File: src/rtl/ps2_key_encoder_pkg.sv
// Shared constants for the PS/2 key encoder: scan codes, command codes, direction encoding
// and the scan-code-to-command map used by the decoder.
package ps2_key_encoder_pkg;

    // Frame bit positions, counted from the start bit (0)
    localparam logic [3:0] PS2_BIT_LAST_DATA = 4'd8;
    localparam logic [3:0] PS2_BIT_PARITY    = 4'd9;
    localparam logic [3:0] PS2_BIT_STOP      = 4'd10;

    // Scan set 2 prefixes
    localparam logic [7:0] SC_EXT   = 8'hE0;
    localparam logic [7:0] SC_BREAK = 8'hF0;

    // Player 1: W S A D
    localparam logic [7:0] SC_W = 8'h1D;
    localparam logic [7:0] SC_S = 8'h1B;
    localparam logic [7:0] SC_A = 8'h1C;
    localparam logic [7:0] SC_D = 8'h23;
    // Player 2: arrow keys, only valid after the E0 prefix
    localparam logic [7:0] SC_ARROW_UP    = 8'h75;
    localparam logic [7:0] SC_ARROW_DOWN  = 8'h72;
    localparam logic [7:0] SC_ARROW_LEFT  = 8'h6B;
    localparam logic [7:0] SC_ARROW_RIGHT = 8'h74;
    // Player 3: I K J L
    localparam logic [7:0] SC_I = 8'h43;
    localparam logic [7:0] SC_K = 8'h42;
    localparam logic [7:0] SC_J = 8'h3B;
    localparam logic [7:0] SC_L = 8'h4B;
    // Player 4: T G F H
    localparam logic [7:0] SC_T = 8'h2C;
    localparam logic [7:0] SC_G = 8'h34;
    localparam logic [7:0] SC_F = 8'h2B;
    localparam logic [7:0] SC_H = 8'h33;
    // Reset game
    localparam logic [7:0] SC_SPACE = 8'h29;

    // Command codes on KEY_PRESSED
    localparam logic [4:0] KEY_RESET_GAME    = 5'd16;
    localparam logic [4:0] DEFAULT_IDLE_CODE = 5'd31;

    // Direction encoding shared with the directions block
    typedef enum logic [1:0] {
        DirUp    = 2'd0,  // y-1
        DirDown  = 2'd1,  // y+1
        DirLeft  = 2'd2,  // x-1
        DirRight = 2'd3   // x+1
    } dir_e;

    typedef enum logic [1:0] {
        StIdle,
        StExt,
        StBreak,
        StExtBreak
    } dec_state_e;

    typedef struct packed {
        logic       hit;
        logic [4:0] code;
    } key_map_t;

    // code = 4*player + dir
    function automatic logic [4:0] key_code(input logic [1:0] player, input dir_e dir);
        return {1'b0, player, dir};
    endfunction

    // Make codes that map without an E0 prefix
    function automatic key_map_t map_base(input logic [7:0] sc);
        key_map_t m;
        m.hit = 1'b1;
        case (sc)
            SC_W:     m.code = key_code(2'd0, DirUp);
            SC_S:     m.code = key_code(2'd0, DirDown);
            SC_A:     m.code = key_code(2'd0, DirLeft);
            SC_D:     m.code = key_code(2'd0, DirRight);
            SC_I:     m.code = key_code(2'd2, DirUp);
            SC_K:     m.code = key_code(2'd2, DirDown);
            SC_J:     m.code = key_code(2'd2, DirLeft);
            SC_L:     m.code = key_code(2'd2, DirRight);
            SC_T:     m.code = key_code(2'd3, DirUp);
            SC_G:     m.code = key_code(2'd3, DirDown);
            SC_F:     m.code = key_code(2'd3, DirLeft);
            SC_H:     m.code = key_code(2'd3, DirRight);
            SC_SPACE: m.code = KEY_RESET_GAME;
            default: begin
                m.hit  = 1'b0;
                m.code = 5'd0;
            end
        endcase
        return m;
    endfunction

    // Make codes that map only after an E0 prefix (the keypad forms are ignored)
    function automatic key_map_t map_ext(input logic [7:0] sc);
        key_map_t m;
        m.hit = 1'b1;
        case (sc)
            SC_ARROW_UP:    m.code = key_code(2'd1, DirUp);
            SC_ARROW_DOWN:  m.code = key_code(2'd1, DirDown);
            SC_ARROW_LEFT:  m.code = key_code(2'd1, DirLeft);
            SC_ARROW_RIGHT: m.code = key_code(2'd1, DirRight);
            default: begin
                m.hit  = 1'b0;
                m.code = 5'd0;
            end
        endcase
        return m;
    endfunction

endpackage

File: src/rtl/ps2_key_encoder_frame_rx.sv
// PS/2 frame receiver: pin synchronisers, falling-edge detect, 11-bit frame shift,
// odd-parity/stop check and inactivity timeout. Emits one byte strobe per good frame.
module ps2_frame_rx
    import ps2_key_encoder_pkg::*;
#(
    parameter int unsigned TIMEOUT_CYCLES = 50000
) (
    input  logic       CLOCK_50,
    input  logic       reset,
    input  logic       PS2_CLK,
    input  logic       PS2_DAT,
    output logic [7:0] rx_byte,
    output logic       byte_strobe,
    output logic       frame_err
);

    localparam int unsigned CNT_W = $clog2(TIMEOUT_CYCLES + 1);

    // [1:0] two-stage synchroniser, [2] previous synced level for edge detection
    logic [2:0] clk_sync_q;
    logic [1:0] dat_sync_q;

    logic [3:0]       bit_cnt_q, bit_cnt_d;
    logic [7:0]       shift_q, shift_d;
    logic             parity_q, parity_d;
    logic [CNT_W-1:0] tmo_q, tmo_d;
    logic             strobe_q, strobe_d;
    logic             err_q, err_d;

    logic clk_fall;
    logic dat_s;

    assign clk_fall = clk_sync_q[2] & ~clk_sync_q[1];
    assign dat_s    = dat_sync_q[1];

    // Synchronise both pins; idle-high reset value avoids a false edge out of reset
    always_ff @(posedge CLOCK_50 or posedge reset) begin
        if (reset) begin
            clk_sync_q <= 3'b111;
            dat_sync_q <= 2'b11;
        end else begin
            clk_sync_q <= {clk_sync_q[1:0], PS2_CLK};
            dat_sync_q <= {dat_sync_q[0], PS2_DAT};
        end
    end

    // Frame bit sequencing, parity/stop check and timeout
    always_comb begin
        bit_cnt_d = bit_cnt_q;
        shift_d   = shift_q;
        parity_d  = parity_q;
        tmo_d     = tmo_q;
        strobe_d  = 1'b0;
        err_d     = 1'b0;
        if (clk_fall) begin
            tmo_d = '0;
            if (bit_cnt_q == 4'd0) begin
                // A high start bit is line noise: drop it silently
                if (!dat_s) begin
                    bit_cnt_d = 4'd1;
                end
            end else if (bit_cnt_q <= PS2_BIT_LAST_DATA) begin
                shift_d   = {dat_s, shift_q[7:1]};
                bit_cnt_d = bit_cnt_q + 4'd1;
            end else if (bit_cnt_q == PS2_BIT_PARITY) begin
                parity_d  = dat_s;
                bit_cnt_d = PS2_BIT_STOP;
            end else begin
                bit_cnt_d = 4'd0;
                if (dat_s && (^{shift_q, parity_q})) begin
                    strobe_d = 1'b1;
                end else begin
                    err_d = 1'b1;
                end
            end
        end else if (bit_cnt_q != 4'd0) begin
            if (tmo_q == CNT_W'(TIMEOUT_CYCLES - 1)) begin
                tmo_d     = '0;
                bit_cnt_d = 4'd0;
                err_d     = 1'b1;
            end else begin
                tmo_d = tmo_q + CNT_W'(1);
            end
        end else begin
            tmo_d = '0;
        end
    end

    // Frame state registers; strobe and error are registered one-cycle pulses
    always_ff @(posedge CLOCK_50 or posedge reset) begin
        if (reset) begin
            bit_cnt_q <= 4'd0;
            shift_q   <= 8'd0;
            parity_q  <= 1'b0;
            tmo_q     <= '0;
            strobe_q  <= 1'b0;
            err_q     <= 1'b0;
        end else begin
            bit_cnt_q <= bit_cnt_d;
            shift_q   <= shift_d;
            parity_q  <= parity_d;
            tmo_q     <= tmo_d;
            strobe_q  <= strobe_d;
            err_q     <= err_d;
        end
    end

    // shift_q is untouched until the next frame's data bits, so it is stable with the strobe
    assign rx_byte     = shift_q;
    assign byte_strobe = strobe_q;
    assign frame_err   = err_q;

endmodule

File: src/rtl/ps2_key_encoder.sv
// PS/2 key encoder: turns scan set 2 make codes into one-cycle KEY_PRESSED commands.
module ps2_key_encoder
    import ps2_key_encoder_pkg::*;
#(
    parameter int unsigned TIMEOUT_CYCLES = 50000,
    parameter logic [4:0]  IDLE_CODE      = DEFAULT_IDLE_CODE
) (
    input  logic       CLOCK_50,
    input  logic       reset,
    input  logic       PS2_CLK,
    input  logic       PS2_DAT,
    output logic [4:0] KEY_PRESSED,
    output logic       key_valid,
    output logic       frame_err
);

    logic [7:0] rx_byte;
    logic       byte_strobe;
    logic       rx_err;

    dec_state_e state_q, state_d;
    logic [4:0] key_q, key_d;
    logic       valid_q, valid_d;
    key_map_t   base_map;
    key_map_t   ext_map;

    ps2_frame_rx #(
        .TIMEOUT_CYCLES (TIMEOUT_CYCLES)
    ) u_frame_rx (
        .CLOCK_50    (CLOCK_50),
        .reset       (reset),
        .PS2_CLK     (PS2_CLK),
        .PS2_DAT     (PS2_DAT),
        .rx_byte     (rx_byte),
        .byte_strobe (byte_strobe),
        .frame_err   (rx_err)
    );

    assign base_map = map_base(rx_byte);
    assign ext_map  = map_ext(rx_byte);

    // Decoder next state and command; only a byte strobe advances the FSM
    always_comb begin
        state_d = state_q;
        key_d   = IDLE_CODE;
        valid_d = 1'b0;
        if (rx_err) begin
            // A corrupted byte may have been a prefix: resynchronise
            state_d = StIdle;
        end else if (byte_strobe) begin
            unique case (state_q)
                StIdle: begin
                    if (rx_byte == SC_EXT) begin
                        state_d = StExt;
                    end else if (rx_byte == SC_BREAK) begin
                        state_d = StBreak;
                    end else if (base_map.hit) begin
                        key_d   = base_map.code;
                        valid_d = 1'b1;
                    end
                end
                StExt: begin
                    if (rx_byte == SC_BREAK) begin
                        state_d = StExtBreak;
                    end else begin
                        state_d = StIdle;
                        if (ext_map.hit) begin
                            key_d   = ext_map.code;
                            valid_d = 1'b1;
                        end
                    end
                end
                // Releases are swallowed
                StBreak, StExtBreak: state_d = StIdle;
                default: state_d = StIdle;
            endcase
        end
    end

    // Decoder state and registered one-cycle command pulse
    always_ff @(posedge CLOCK_50 or posedge reset) begin
        if (reset) begin
            state_q <= StIdle;
            key_q   <= IDLE_CODE;
            valid_q <= 1'b0;
        end else begin
            state_q <= state_d;
            key_q   <= key_d;
            valid_q <= valid_d;
        end
    end

    assign KEY_PRESSED = key_q;
    assign key_valid   = valid_q;
    assign frame_err   = rx_err;

endmodule

File: config.mk
export PLATFORM = ihp-sg13g2
export DESIGN_NAME = ps2_key_encoder
export DESIGN_NICKNAME = d
export VERILOG_FILES = /design/src/rtl/ps2_key_encoder_pkg.sv /design/src/rtl/ps2_key_encoder_frame_rx.sv /design/src/rtl/ps2_key_encoder.sv
export SDC_FILE = /design/constraint.sdc
export NUM_CORES = 1
export LEC_CHECK = 0
export BUFFER_PORTS_ARGS = -buffer_cell sg13g2_buf_2
export CAP_MARGIN = 15
export CELL_PAD_IN_SITES_DETAIL_PLACEMENT = 0
export CELL_PAD_IN_SITES_GLOBAL_PLACEMENT = 2
export CORE_MARGIN = 20
export CORE_UTILIZATION = 41
export CTS_CLUSTER_SIZE = 8
export DETAILED_ROUTE_END_ITERATION = 16
export PLACE_DENSITY = 0.77
export SKIP_LAST_GASP = 1
export SYNTH_ARGS = -nofsm -noshare
export SYNTH_HDL_FRONTEND = slang
export SYNTH_SLANG_ARGS = --single-unit
File: constraint.sdc
create_clock -name CLOCK_50 -period 1.3 [get_ports CLOCK_50]
set_input_delay 0.065 -clock CLOCK_50 [delete_from_list [all_inputs] [get_ports CLOCK_50]]
set_output_delay 0.065 -clock CLOCK_50 [all_outputs]
set_load 0.01 [all_outputs]
Word level (Yosys, flattened, before mapping)

Index checks and enable logic that the tools add are counted.

Bits in registers: 44
Logic and storage cells: 107

Add/sub/neg operators: 2
Magnitude comparators: 1
Equal/unequal tests: 26
Multiplexer cells: 48
Bitwise logic cells: 4
Reduce and logical (&&, ||, !) cells: 15

Operator list:

| kind                                                                  | number |
|---|---|
| 5-bit one-hot mux with 12 select lines                                | 1 |
| 8-bit by 6-bit equality test with 1-bit output, second input constant | 7 |
| 8-bit by 7-bit equality test with 1-bit output, second input constant | 7 |
| 16-bit 2-to-1 mux                                                     | 3 |
| 5-bit 2-to-1 mux                                                      | 7 |
| 4-bit 2-to-1 mux                                                      | 7 |
| 8-bit by 5-bit equality test with 1-bit output, second input constant | 3 |
| 1-bit 2-to-1 mux                                                      | 21 |
| 16-bit by 1-bit adder with 16-bit output, second input constant       | 1 |
| 16-bit equality test, second input constant                           | 1 |
| 8-bit equality test, second input constant                            | 2 |
| 13-bit OR reduction                                                   | 1 |
| 3-bit one-hot mux with 4 select lines                                 | 1 |
| 2-bit 2-to-1 mux                                                      | 5 |
| 5-bit one-hot mux with 2 select lines                                 | 1 |
| 9-bit XOR reduction                                                   | 1 |
| 2-bit one-hot mux with 3 select lines                                 | 1 |
| 3-bit AND reduction                                                   | 2 |
| 2-bit nonzero test                                                    | 3 |
| 4-bit by 1-bit adder with 4-bit output, second input constant         | 1 |
| 2-bit equality test, second input constant                            | 2 |
| 4-bit equality test, second input constant                            | 1 |
| 4-bit less-or-equal comparator, second input constant                 | 1 |
| 4-bit zero test                                                       | 1 |
| 13 further kinds                                                      | 15 |

Logic depth before layout (Yosys ltp)

Gate-level depths: netlist of run 1.

Depth after elaboration: 9
Depth in mapped cells: 7
Mapped depth without buffers: 5

Hierarchy

From an unflattened synthesis of run 1, not the netlist that was laid out.

Cell total of the unflattened synthesis: 256
Area, all modules: 4370.7 um2

By module, submodules not included:

| module          | times used | cells an instance | area an instance (um2) | sequential area each (um2) |
|---|---|---|---|---|
| ps2_frame_rx    | 1          | 155               | 3008.3                 | 1763.6 |
| ps2_key_encoder | 1          | 101               | 1362.4                 | 391.9 |

Worst setup path after synthesis of run 1

OpenSTA, ideal clock, no wires.

Path kind: reg2reg
From: register u_frame_rx.tmo_q[0]
To: register u_frame_rx.tmo_q[14]
Setup time: 121 ps
Arrival: 985 ps
Data required time: 1179 ps
Setup slack: 194 ps
Cell stages (with the launch flop): 7
Path buffers: 1
Clock period less this slack: 1106 ps
Cell sequence: dfrbpq_1 -> and4_1 -> buf_8 -> nand4_1 -> nor3_1 -> xnor2_1 -> nor2_1

Cells in the longest elaborated chain, start to end: 4

Ends and longest elaborated chain:

| what                                                                                    | RTL line                                                       | RTL |
|---|---|---|
| start, declared                                                                         | ps2_key_encoder_frame_rx.sv:26                                 | `logic [CNT_W-1:0] tmo_q, tmo_d;` |
| start signal, assigned                                                                  | ps2_key_encoder_frame_rx.sv:102                                | `tmo_q <= tmo_d;` |
| 16-bit by 1-bit adder with 16-bit output / 16-bit equality test (equally long branches) | ps2_key_encoder_frame_rx.sv:82, ps2_key_encoder_frame_rx.sv:77 |  |
| 16-bit 2-to-1 mux *                                                                     | ps2_key_encoder_frame_rx.sv:77                                 | `if (tmo_q == CNT_W'(TIMEOUT_CYCLES - 1)) begin` |
| 16-bit 2-to-1 mux *                                                                     | ps2_key_encoder_frame_rx.sv:76                                 | `end else if (bit_cnt_q != 4'd0) begin` |
| 16-bit 2-to-1 mux *                                                                     | ps2_key_encoder_frame_rx.sv:55                                 | `if (clk_fall) begin` |
| net u_frame_rx.tmo_d[14]                                                                | ps2_key_encoder_frame_rx.sv:26                                 |  |

Mark *: on every way through the listed nets, which the timed path passes. The rest lies on a longest branch.
A chain may end at the register's enable or synchronous reset.

Worst setup path after layout of run 1

From: register u_frame_rx.shift_q[1] (netlist: u_frame_rx.rx_byte[1])
To: register key_q[3] (netlist: KEY_PRESSED[3])

Cells in the longest elaborated chain, start to end: 9

Ends and longest elaborated chain:

| what                                                                   | RTL line                        | RTL |
|---|---|---|
| start, declared                                                        | ps2_key_encoder_frame_rx.sv:24  | `logic [7:0] shift_q, shift_d;` |
| start signal, assigned                                                 | ps2_key_encoder_frame_rx.sv:100 | `shift_q <= shift_d;` |
| 8-bit by 6-bit equality test with 1-bit output (tied with other cells) | ps2_key_encoder_pkg.sv:70       | `case (sc)` |
| 13-bit OR reduction (no source line)                                   | -                               |  |
| 1-bit 2-to-1 mux                                                       | ps2_key_encoder_pkg.sv:70       |  |
| 5-bit 2-to-1 mux                                                       | ps2_key_encoder.sv:57           | `end else if (base_map.hit) begin` |
| 5-bit 2-to-1 mux                                                       | ps2_key_encoder.sv:55           | `end else if (rx_byte == SC_BREAK) begin` |
| 5-bit 2-to-1 mux                                                       | ps2_key_encoder.sv:53           | `if (rx_byte == SC_EXT) begin` |
| 5-bit one-hot mux with 2 select lines *                                | ps2_key_encoder.sv:51           | `unique case (state_q)` |
| 5-bit 2-to-1 mux *                                                     | ps2_key_encoder.sv:50           | `end else if (byte_strobe) begin` |
| 5-bit 2-to-1 mux *                                                     | ps2_key_encoder.sv:47           | `if (rx_err) begin` |
| end signal, assigned                                                   | ps2_key_encoder.sv:88           | `key_q <= key_d;` |
| end, declared                                                          | ps2_key_encoder.sv:22           | `logic [4:0] key_q, key_d;` |

Mark *: on every way between the ends. The rest lies on a longest branch, timed or not.

==> flow_summary.json, run 1 <==
{
  "vias": 1868,
  "outcome": "finished, final reports clean",
  "ios": 11,
  "ant_nets": 0,
  "powerDensity_nw_per_um2": 833,
  "cp.arrival_ns": 1.27,
  "metal2_length_microns": 3660,
  "drive_above_1_share_pct": 8.52,
  "antenna_found_initial": 0,
  "antennaDiodeCount": 0,
  "synthCells": 263,
  "routedWlPerCell_microns": 21.9,
  "grt_max_degree": 9,
  "syn_to_final_growth_pct": 9.04,
  "final_nets": 307,
  "wl_metal4_microns": 84,
  "layout_commonest_cell": "dfrbpq_1",
  "rows": 26,
  "clk_pin_slew_ns": 0.05,
  "route.metal3.wl_microns": 2930,
  "overflow": 0,
  "final_cell_mix": "44 x dfrbpq_1, 38 x nor2_1, 23 x buf_1, 16 x xnor2_1, 15 x inv_1",
  "synth_nets": 267,
  "synth.largest_area_cell": "dfrbpq_1",
  "drv_cap": 0,
  "startpoint_type": "flop",
  "grt_pass1_vias": 1881,
  "irDropWorstVdd_mv": 6.59,
  "clk_latency_ns": 0.23,
  "yosysUniqueCellTypes": 28,
  "yosys-top-cells-area": "dfrbpq_1 50%, nor2_1 6.4%, xnor2_1 5.4%, mux2_1 3.3%, xor2_1 3.0%",
  "drc": 0,
  "fill_cells": 613,
  "finish.utilization_pct": 47.1,
  "fmax_mhz": 839,
  "slew_headroom_pct": 89.2,
  "finalSetupViolCount": 0,
  "h-tree-depth": 3,
  "first_iter_violations": 114,
  "io_buffers": 10,
  "core_area_sq_um": 10000,
  "critPathCaptureType": "flop",
  "period_needed_ns": 1.19,
  "setup_tns_ns": 0,
  "rsz0062_at_grt": "no",
  "cp_slowest_cell": "dfrbpq_1",
  "seq_area_frac_synth_pct": 49.7,
  "grt_pass1_wl_microns": 11100,
  "drv_fanout": 0,
  "hold_viol": 0,
  "path_class": "reg2reg",
  "cts_buffers": 9,
  "wl_microns": 6670,
  "crit_buf_inv": 1,
  "clock_sinks": 44,
  "crit_chain": "buf_1 -> nor2b_2 -> a21oi_1 -> o21ai_1 -> nand2_1 -> a221oi_1",
  "dieArea_sq_um": 20400,
  "first_pass_iters": 4,
  "syn_area_per_cell_sq_um": 16.5,
  "post_drt_via_cell_ratio": 6.12,
  "worst_hold_path_type": "in2async",
  "fin_crit_sh_pct": 91.7,
  "critPathMaxFanout": 6,
  "initial_utilization_pct": 43.2,
  "syn_area_sq_um": 4340,
  "worst-path-stages": 6,
  "die_h_microns": 143,
  "worst_pin_slew_ns": 0.271,
  "cp_top_family": "compound AO/OA/AOI/OAI gates",
  "grt_use_total_pct": 4.86,
  "clock_skew_ns": 0.00752,
  "ff2ff_path_depth": 6,
  "report.final.slew_viol_count": 0,
  "cts_tree": "built",
  "gp_congestion": 0.466,
  "clock-root-buffer": "buf_4",
  "cts_max_path_buffers": 2,
  "die_w_microns": 143,
  "taps": 0,
  "yosys_register_bits": 44,
  "synth_warnings": 1,
  "dp_hpwl_microns": 4970,
  "max_stage_delay_ns": 0.25,
  "p_leak_nw": 347,
  "synth.top_cell.area_share_pct": 49.7,
  "cp.required_ns": 1.38
}
[power by group]
part | switching (W) | total, W | internal (W)
combinational | 0.000548 | 0.00108 | 0.000528
clock | 0.000308 | 0.000572 | 0.000264
sequential | 0.000195 | 0.00229 | 0.00210
total | 0.00105 | 0.00394 | 0.00289
[cell usage after synthesis]
cell	instances
nand2_2	1
o21ai_1	14
nor2b_1	11
xnor2_1	16
and3_1	1
xor2_1	9
nand2b_1	10
nor4_1	4
a22oi_1	2
and2_1	6
nand3_1	11
nor2_1	38
dfrbpq_1	44
nand4_1	6
and4_1	5
nor3_1	9
a21o_1	9
a21oi_1	13
nand2_1	13
inv_1	11
nand3b_1	2
mux2_1	8
buf_1	5
buf_8	1
a221oi_1	2
or2_1	5
or3_1	2
buf_2	5
[per-layer routing]
metal   vias to the layer above  share of wire (%)  GRT usage (%)
Metal1                     1009                  -              -
Metal2                      847                 55           12.0
Metal3                       12                 44           7.93
Metal4                        0                1.3              0
Metal5                        -                  0              0
[through the flow]
step	hold slack, ns	instances	power [W]	setup WS (ns)	cell area (sq um)
floorplan	0.116	263	0.00312	0.194	4340
global placement	0.177	289	0.00340	0.0586	4530
detailed placement	0.177	289	0.00338	0.0641	4530
CTS	0.184	304	0.00396	0.0488	4710
global route	0.200	305	0.00416	0.00277	4730
finish	0.193	305	0.00394	0.108	4730
[path summary, 6_finish.rpt]
kind	startpoint	end	slack, ns
max	u_frame_rx.rx_byte[1]$_DFFE_PP0P_	KEY_PRESSED[3]$_DFF_PP1_	0.11
min	reset	u_frame_rx.tmo_q[7]$_DFF_PP0_	0.19
max reg2reg	u_frame_rx.rx_byte[1]$_DFFE_PP0P_	KEY_PRESSED[3]$_DFF_PP1_	0.11
min reg2reg	u_frame_rx.dat_sync_q[0]$_DFF_PP1_	u_frame_rx.dat_sync_q[1]$_DFF_PP1_	0.20
max in group asynchronous	reset	state_q[1]$_DFFE_PP0P_	0.75
min in group CLOCK_50	u_frame_rx.dat_sync_q[0]$_DFF_PP1_	u_frame_rx.dat_sync_q[1]$_DFF_PP1_	0.20
[cells by family (layout without fill, tap and decap cells)]
logic type / Yosys count / in the layout / synth area share, %
simple gates: 124 / 124 / 25.3
flops: 44 / 44 / 49.7
compound gates: 40 / 40 / 9.45
xor+xnor: 25 / 25 / 8.37
buf+inv: 22 / 64 / 3.81
mux: 8 / 8 / 3.35
[sequential cells by signal (all words and copies together) (netlist names)]
register                flops
u_frame_rx.dat_sync_q       2
u_frame_rx.rx_byte          8
u_frame_rx.clk_sync_q       3
state_q                     2
KEY_PRESSED                 5
u_frame_rx.frame_err        1
u_frame_rx.byte_strobe      1
u_frame_rx.tmo_q           16
u_frame_rx.bit_cnt_q        4
key_valid                   1
u_frame_rx.parity_q         1
[area by class of cell]
type	instances	area (sq um)	share of cell area, %
inverter	11	59.9	1.27
multi-input combinational	197	2020	42.7
timing repair buffer	40	341	7.21
clock buffer	9	131	2.76
clock inverter	4	21.8	0.460
sequential	44	2160	45.6
[timing repair]
action / in CTS / in global routing
hold buffers: 2 / 0
endpoints found under the setup margin: 0 / 6
setup buffers: 0 / 1
gates resized for setup: 0 / 1
hold endpoints to repair: 2 / 0
Power figures use the tool's default switching activity.
==> inputs of run 2 (changes only) <==
Settings changed: BUFFER_PORTS_ARGS -buffer_cell sg13g2_buf_2 to -buffer_cell sg13g2_buf_4, PLACE_DENSITY 0.77 to not set, PLACE_DENSITY_LB_ADDON set to 0.1, RECOVER_POWER set to 25.
==> run 2 against run 1 <==
Against the previous run: clock power down 1%; total power up 0.76%; sequential power about the same; critical endpoint is now u_frame_rx.tmo_q[15]$_DFF_PP0_; via count up 0.16%; highest routed layer unchanged; setup slack about the same.
==> flow_summary.json, run 2 (synthesis results as in run 1) <==
{
  "worst_hold_path_type": "reg2reg",
  "cts_max_path_buffers": 2,
  "hold_path_depth": 0,
  "post_dp_cell_area_sq_um": 4630,
  "die_h_microns": 143,
  "crit-reg2reg-launch": "u_frame_rx.tmo_q[0]$_DFF_PP0_",
  "final_cell_mix": "44 x dfrbpq_1, 38 x nor2_1, 29 x buf_1, 16 x xnor2_1, 16 x buf_4",
  "drv_cap": 0,
  "postCtsSetupBuffers": 0,
  "crit_buf_inv": 0,
  "pre_cts_slack_ns": 0.112,
  "cts_resized": 0,
  "path_class": "reg2reg",
  "first_iter_violations": 62,
  "antenna_found_initial": 0,
  "fill_cells": 614,
  "clk_pin_slew_ns": 0.05,
  "gp_congestion": 0.471,
  "wl_microns": 6690,
  "grt_pass1_vias": 1942,
  "rows": 26,
  "finalSetupViolCount": 0,
  "seqCellArea_sq_um": 2160,
  "syn_to_final_growth_pct": 10.7,
  "fin_ws_ns": 0.108,
  "powerDensity_nw_per_um2": 827,
  "clock_skew_ns": 0.00495,
  "holdPathEnd": "u_frame_rx.dat_sync_q[1]$_DFF_PP1_",
  "ff2ff_path_depth": 5,
  "drv_fanout": 0,
  "cp_slowest_cell": "nand4_1",
  "vias": 1871,
  "taps": 0,
  "overflow": 0,
  "h-tree-depth": 3,
  "routedWlPerCell_microns": 21.7,
  "fmax_mhz": 839,
  "clock-root-buffer": "buf_4",
  "irDropWorstVdd_mv": 5.41,
  "rsz0062_at_grt": "no",
  "startpoint_type": "flop",
  "crit_chain": "and4_1 -> nand4_1 -> nor3_1 -> xnor2_1 -> nor2_1",
  "drc": 0,
  "hp-start": "u_frame_rx.dat_sync_q[0]$_DFF_PP1_",
  "clk_latency_ns": 0.23,
  "clock_sinks": 44,
  "report.final.slew_viol_count": 0,
  "antennaDiodeCount": 0,
  "cp.required_ns": 1.41,
  "slew_headroom_pct": 89.0,
  "outcome": "finished, final reports clean",
  "period_needed_ns": 1.19,
  "p_leak_nw": 342,
  "grt_pass1_wl_microns": 11200,
  "drive_above_1_share_pct": 6.47,
  "final_nets": 311,
  "largest_reg_flops": 16,
  "dieArea_sq_um": 20400,
  "dp_hpwl_microns": 5070,
  "worst_pin_slew_ns": 0.277,
  "ant_nets": 0,
  "grt_use_total_pct": 4.92,
  "fin_crit_sh_pct": 91.7,
  "r2r-end": "u_frame_rx.tmo_q[15]$_DFF_PP0_",
  "multi_input_area_sq_um": 2020,
  "post_drt_via_cell_ratio": 6.06,
  "critPathCaptureType": "flop",
  "first_pass_iters": 4,
  "die_w_microns": 143,
  "hold_viol": 0,
  "cts_buffers": 9,
  "max_stage_delay_ns": 0.28,
  "ios": 11,
  "core_area_sq_um": 10000,
  "largest_register": "u_frame_rx.tmo_q",
  "initial_utilization_pct": 43.2,
  "layout_commonest_cell": "dfrbpq_1",
  "timing.reg2reg.setup_slack_ns": 0.11,
  "critPathMaxFanout": 5,
  "cts_tree": "built",
  "cp.arrival_ns": 1.31,
  "grt_max_degree": 9,
  "setup_tns_ns": 0,
  "final_area_sq_um": 4800,
  "io_buffers": 10,
  "cp_top_family": "simple AND/OR/NAND/NOR gates"
}
[run 2: cell types whose count changed in the layout (fill, tap and decap cells not counted)]
cell,delta
buf_4,+6
nor2b_2,-1
nor2b_1,+1
dlygate4sd2_1,+3
buf_2,-11
buf_1,+6
[run 2: how the worst max path moves through the flow]
| stage | start | to | slack [ns] | depth (start not counted) |
|---|---|---|---|---|
| finish | u_frame_rx.tmo_q[0]$_DFF_PP0_ | u_frame_rx.tmo_q[15]$_DFF_PP0_ | 0.11 | 5 |
| global route | u_frame_rx.rx_byte[5]$_DFFE_PP0P_ | KEY_PRESSED[1]$_DFF_PP1_ | 0.02 | 6 |
| CTS | u_frame_rx.tmo_q[0]$_DFF_PP0_ | u_frame_rx.tmo_q[15]$_DFF_PP0_ | 0.10 | 5 |
| detailed placement | u_frame_rx.tmo_q[0]$_DFF_PP0_ | u_frame_rx.tmo_q[15]$_DFF_PP0_ | 0.11 | 5 |
| global placement | u_frame_rx.rx_byte[5]$_DFFE_PP0P_ | KEY_PRESSED[1]$_DFF_PP1_ | 0.13 | 6 |
| floorplan | u_frame_rx.tmo_q[0]$_DFF_PP0_ | u_frame_rx.tmo_q[14]$_DFF_PP0_ | 0.19 | 6 |
[run 2: area by class of cell]
class / instances / share of cell area, %
timing repair buffer: 44 / 8.66
sequential: 44 / 44.9
clock buffer: 9 / 2.72
multi-input combinational: 197 / 42.0
inverter: 11 / 1.25
clock inverter: 4 / 0.454
[run 2: power breakdown]
| group | internal (W) | total [W] | switching, W |
|---|---|---|---|
| logic | 0.000544 | 0.00113 | 0.000584 |
| clock network | 0.000264 | 0.000564 | 0.000300 |
| registers | 0.00210 | 0.00228 | 0.000180 |
| total | 0.00290 | 0.00397 | 0.00106 |
[run 2: stage by stage]
stage / cells / power, W / hold WS, ns / utilization [%]
floorplan: 263 / 0.00312 / 0.116 / -
global placement: 294 / 0.00343 / 0.185 / 46.1
detailed placement: 294 / 0.00343 / 0.189 / 46.1
CTS: 309 / 0.00400 / 0.118 / 47.9
global route: 309 / 0.00419 / 0.207 / 47.8
finish: 309 / 0.00397 / 0.200 / 47.8
[run 2: what timing repair did]
action	CTS	global route
hold endpoints to repair	2	0
endpoints found under the setup margin	0	0
hold buffers	2	0
[run 2: layer usage]
metal | global-route usage (%) | wire length [microns]
Metal2 | 12.3 | 3660
Metal3 | 7.90 | 2990
Metal4 | 0 | 44
Metal5 | 0 | 0
[run 2: worst reg2reg max path: stages (launching register included)]
cell and delay (ns):
dfrbpq_1 0.23, and4_1 0.22, nand4_1 0.28, nor3_1 0.18, xnor2_1 0.12, nor2_1 0.04
==> inputs of run 3 (changes only) <==
Settings changed: CORE_UTILIZATION 41 to 42, SYNTH_HIERARCHICAL set to 1, TNS_END_PERCENT set to 20.
==> run 3 against run 2 <==
Against the previous run: sequential share of layout area down 0.62 points; first-iteration DRC count up 21%; synthesized cell count down 2.7%; total power up 0.46%; critical endpoint is now u_frame_rx/tmo_q[14]$_DFF_PP0_; combinational power about the same.
==> flow_summary.json, run 3 <==
{
  "clk_latency_ns": 0.24,
  "core_area_sq_um": 10000,
  "cp.required_ns": 1.41,
  "worst_pin_slew_ns": 0.242,
  "ant_nets": 0,
  "yosysMostFrequentCell": "dfrbpq_1",
  "largest_reg_flops": 16,
  "yosys_register_bits": 44,
  "crit-reg2reg-launch": "u_frame_rx/tmo_q[0]$_DFF_PP0_",
  "period_needed_ns": 1.22,
  "synth_warnings": 4,
  "clock_sinks": 44,
  "cts_tree": "built",
  "dp_hpwl_microns": 5270,
  "p_clk_share_pct": 14.4,
  "cts_max_path_buffers": 2,
  "synthFlopType": "dfrbpq_1",
  "h-tree-depth": 3,
  "p_int_w": 0.00290,
  "cp.arrival_ns": 1.33,
  "yosys-top-cells-area": "dfrbpq_1 49%, xnor2_1 6.3%, nor2_1 4.8%, mux2_1 3.7%, o21ai_1 3.5%",
  "cts_buffers": 9,
  "fmax_mhz": 821,
  "first_iter_violations": 75,
  "clock-root-buffer": "buf_4",
  "gp_congestion": 0.464,
  "drc": 0,
  "p_comb_share_pct": 28.6,
  "largest_register": "u_frame_rx/tmo_q",
  "grt_pass1_wl_microns": 11700,
  "path_class": "reg2reg",
  "synth_common_cells": "44 x dfrbpq_1, 29 x nor2_1, 19 x xnor2_1, 18 x inv_1, 17 x o21ai_1",
  "seq_power_share_pct": 57.0,
  "powerDensity_nw_per_um2": 819,
  "wl_microns": 7040,
  "rsz0062_at_grt": "yes",
  "routedWlPerCell_microns": 23.0,
  "holdPathEnd": "u_frame_rx/dat_sync_q[1]$_DFF_PP1_",
  "finalSetupViolCount": 0,
  "seq_area_frac_synth_pct": 49.3,
  "clk_pin_slew_ns": 0.04,
  "grt_use_total_pct": 5.14,
  "hp-start": "u_frame_rx/dat_sync_q[0]$_DFF_PP1_",
  "rows": 26,
  "irDropWorstVdd_mv": 12.7,
  "swShare_pct": 27.1,
  "dieArea_sq_um": 20200,
  "grt_max_degree": 9,
  "die_h_microns": 142,
  "layout_commonest_cell": "dfrbpq_1",
  "drv_cap": 0,
  "pre_cts_slack_ns": 0.00172,
  "taps": 0,
  "outcome": "finished, final reports clean",
  "startpoint_type": "flop",
  "report.final.slew_viol_count": 0,
  "clock_skew_ns": 0.00811,
  "p_switching_w": 0.00108,
  "slew_headroom_pct": 90.3,
  "post_drt_via_cell_ratio": 6.12,
  "p_leak_nw": 333,
  "ff2ff_path_depth": 6,
  "syn_area_per_cell_sq_um": 17.1,
  "synth.top_cell.area_share_pct": 49.3,
  "syn_area_sq_um": 4370,
  "crit_start": "u_frame_rx/tmo_q[0]$_DFF_PP0_",
  "final_nets": 308,
  "synthCells": 256,
  "yosysUniqueCellTypes": 34,
  "setup_tns_ns": 0,
  "critPathCaptureType": "flop",
  "synth_nets": 260,
  "hold_viol": 0,
  "antennaDiodeCount": 0,
  "fin_ws_ns": 0.0823,
  "timing.reg2reg.setup_slack_ns": 0.08,
  "postCtsSetupBuffers": 0,
  "drv_fanout": 0,
  "vias": 1873,
  "grt_pass1_vias": 2002,
  "antenna_found_initial": 0,
  "final_cell_mix": "44 x dfrbpq_1, 29 x nor2_1, 26 x buf_1, 22 x inv_1, 19 x xnor2_1",
  "synth.largest_area_cell": "dfrbpq_1",
  "syn_to_final_growth_pct": 11.3,
  "fin_crit_sh_pct": 93.7,
  "die_w_microns": 142,
  "r2r-end": "u_frame_rx/tmo_q[14]$_DFF_PP0_",
  "worst_hold_path_type": "reg2reg",
  "ios": 11,
  "hold_path_depth": 0,
  "first_pass_iters": 5,
  "initial_utilization_pct": 43.7,
  "critPathMaxFanout": 6,
  "overflow": 0,
  "drive_above_1_share_pct": 10.5,
  "io_buffers": 10
}
-- run 3: layout make-up --
| class | instances | area [sq um] |
|---|---|---|
| clock buffers | 9 | 131 |
| inverters | 18 | 98.0 |
| repair buffers | 42 | 403 |
| flip-flops and latches | 44 | 2160 |
| clock inverters | 4 | 21.8 |
| multi-input cells | 189 | 2060 |
| fillers | 615 | 5130 |
-- run 3: metrics by stage --
| step | area [sq um] | std cells | power [W] | hold slack, ns | utilization, % |
|---|---|---|---|---|---|
| 2_1_floorplan | 4370 | 256 | 0.00317 | 0.116 | - |
| 3_3_place_gp | 4660 | 291 | 0.00345 | 0.189 | 46.6 |
| 3_5_place_dp | 4660 | 291 | 0.00344 | 0.188 | 46.6 |
| 4_1_cts | 4860 | 306 | 0.00402 | 0.204 | 48.6 |
| 5_1_grt | 4870 | 306 | 0.00421 | 0.209 | 48.7 |
| 6_report | 4870 | 306 | 0.00399 | 0.202 | 48.7 |
-- run 3: worst max-delay path by stage --
stage	to	slack (ns)
after floorplan	u_frame_rx/tmo_q[14]$_DFF_PP0_	0.22
after global placement	u_frame_rx/bit_cnt_q[3]$_DFFE_PP0P_	0.009
after detailed placement	u_frame_rx/bit_cnt_q[2]$_DFFE_PP0P_	0.002
after CTS	u_frame_rx/tmo_q[14]$_DFF_PP0_	0.07
after global routing	u_frame_rx/bit_cnt_q[2]$_DFFE_PP0P_	-0.02
final	u_frame_rx/tmo_q[14]$_DFF_PP0_	0.08
-- run 3: power groups by stage --
| stage | Combinational (W) | Clock (W) | Sequential, W |
|---|---|---|---|
| 5_1_grt | 0.00127 | 0.000648 | 0.00230 |
| 6_report | 0.00114 | 0.000574 | 0.00227 |
| 4_1_cts | 0.00115 | 0.000597 | 0.00227 |
| 3_5_place_dp | 0.00114 | 0 | 0.00230 |
| 2_1_floorplan | 0.000892 | 0 | 0.00228 |
| 3_3_place_gp | 0.00116 | 0 | 0.00229 |
-- run 3: worst max-delay path, cell delays in order (launching register included) --
cell and delay [ns]:
dfrbpq_1 0.25, and4_2 0.24, nand4_1 0.14, buf_1 0.14, nor3_1 0.17, xnor2_1 0.12
nor2_1 0.04
-- run 3: repair_timing --
| action | in CTS | in global routing |
|---|---|---|
| endpoints found under the setup margin | 3 | 3 |
| endpoints found under the hold margin | 2 | 0 |
| resized for setup | 1 | 1 |
| hold buffers | 2 | 0 |
-- run 3: routing by layer --
| layer | up-vias | GRT usage (%) | wire [microns] |
|---|---|---|---|
| Metal4 | 0 | 0 | 132 |
| Metal1 | 1016 | - | - |
| Metal2 | 838 | 13.5 | 3850 |
| Metal3 | 19 | 7.75 | 3060 |
| Metal5 | - | 0 | 0 |
-- run 3: cells by family after synthesis --
group                  share of synthesized area [%]
multiplexers                                    3.74
AO/OA/AOI/OAI                                   8.30
AND/OR/NAND/NOR                                 26.3
flip-flops                                      49.3
XOR/XNOR                                        8.30
buffers and inverters                           4.03
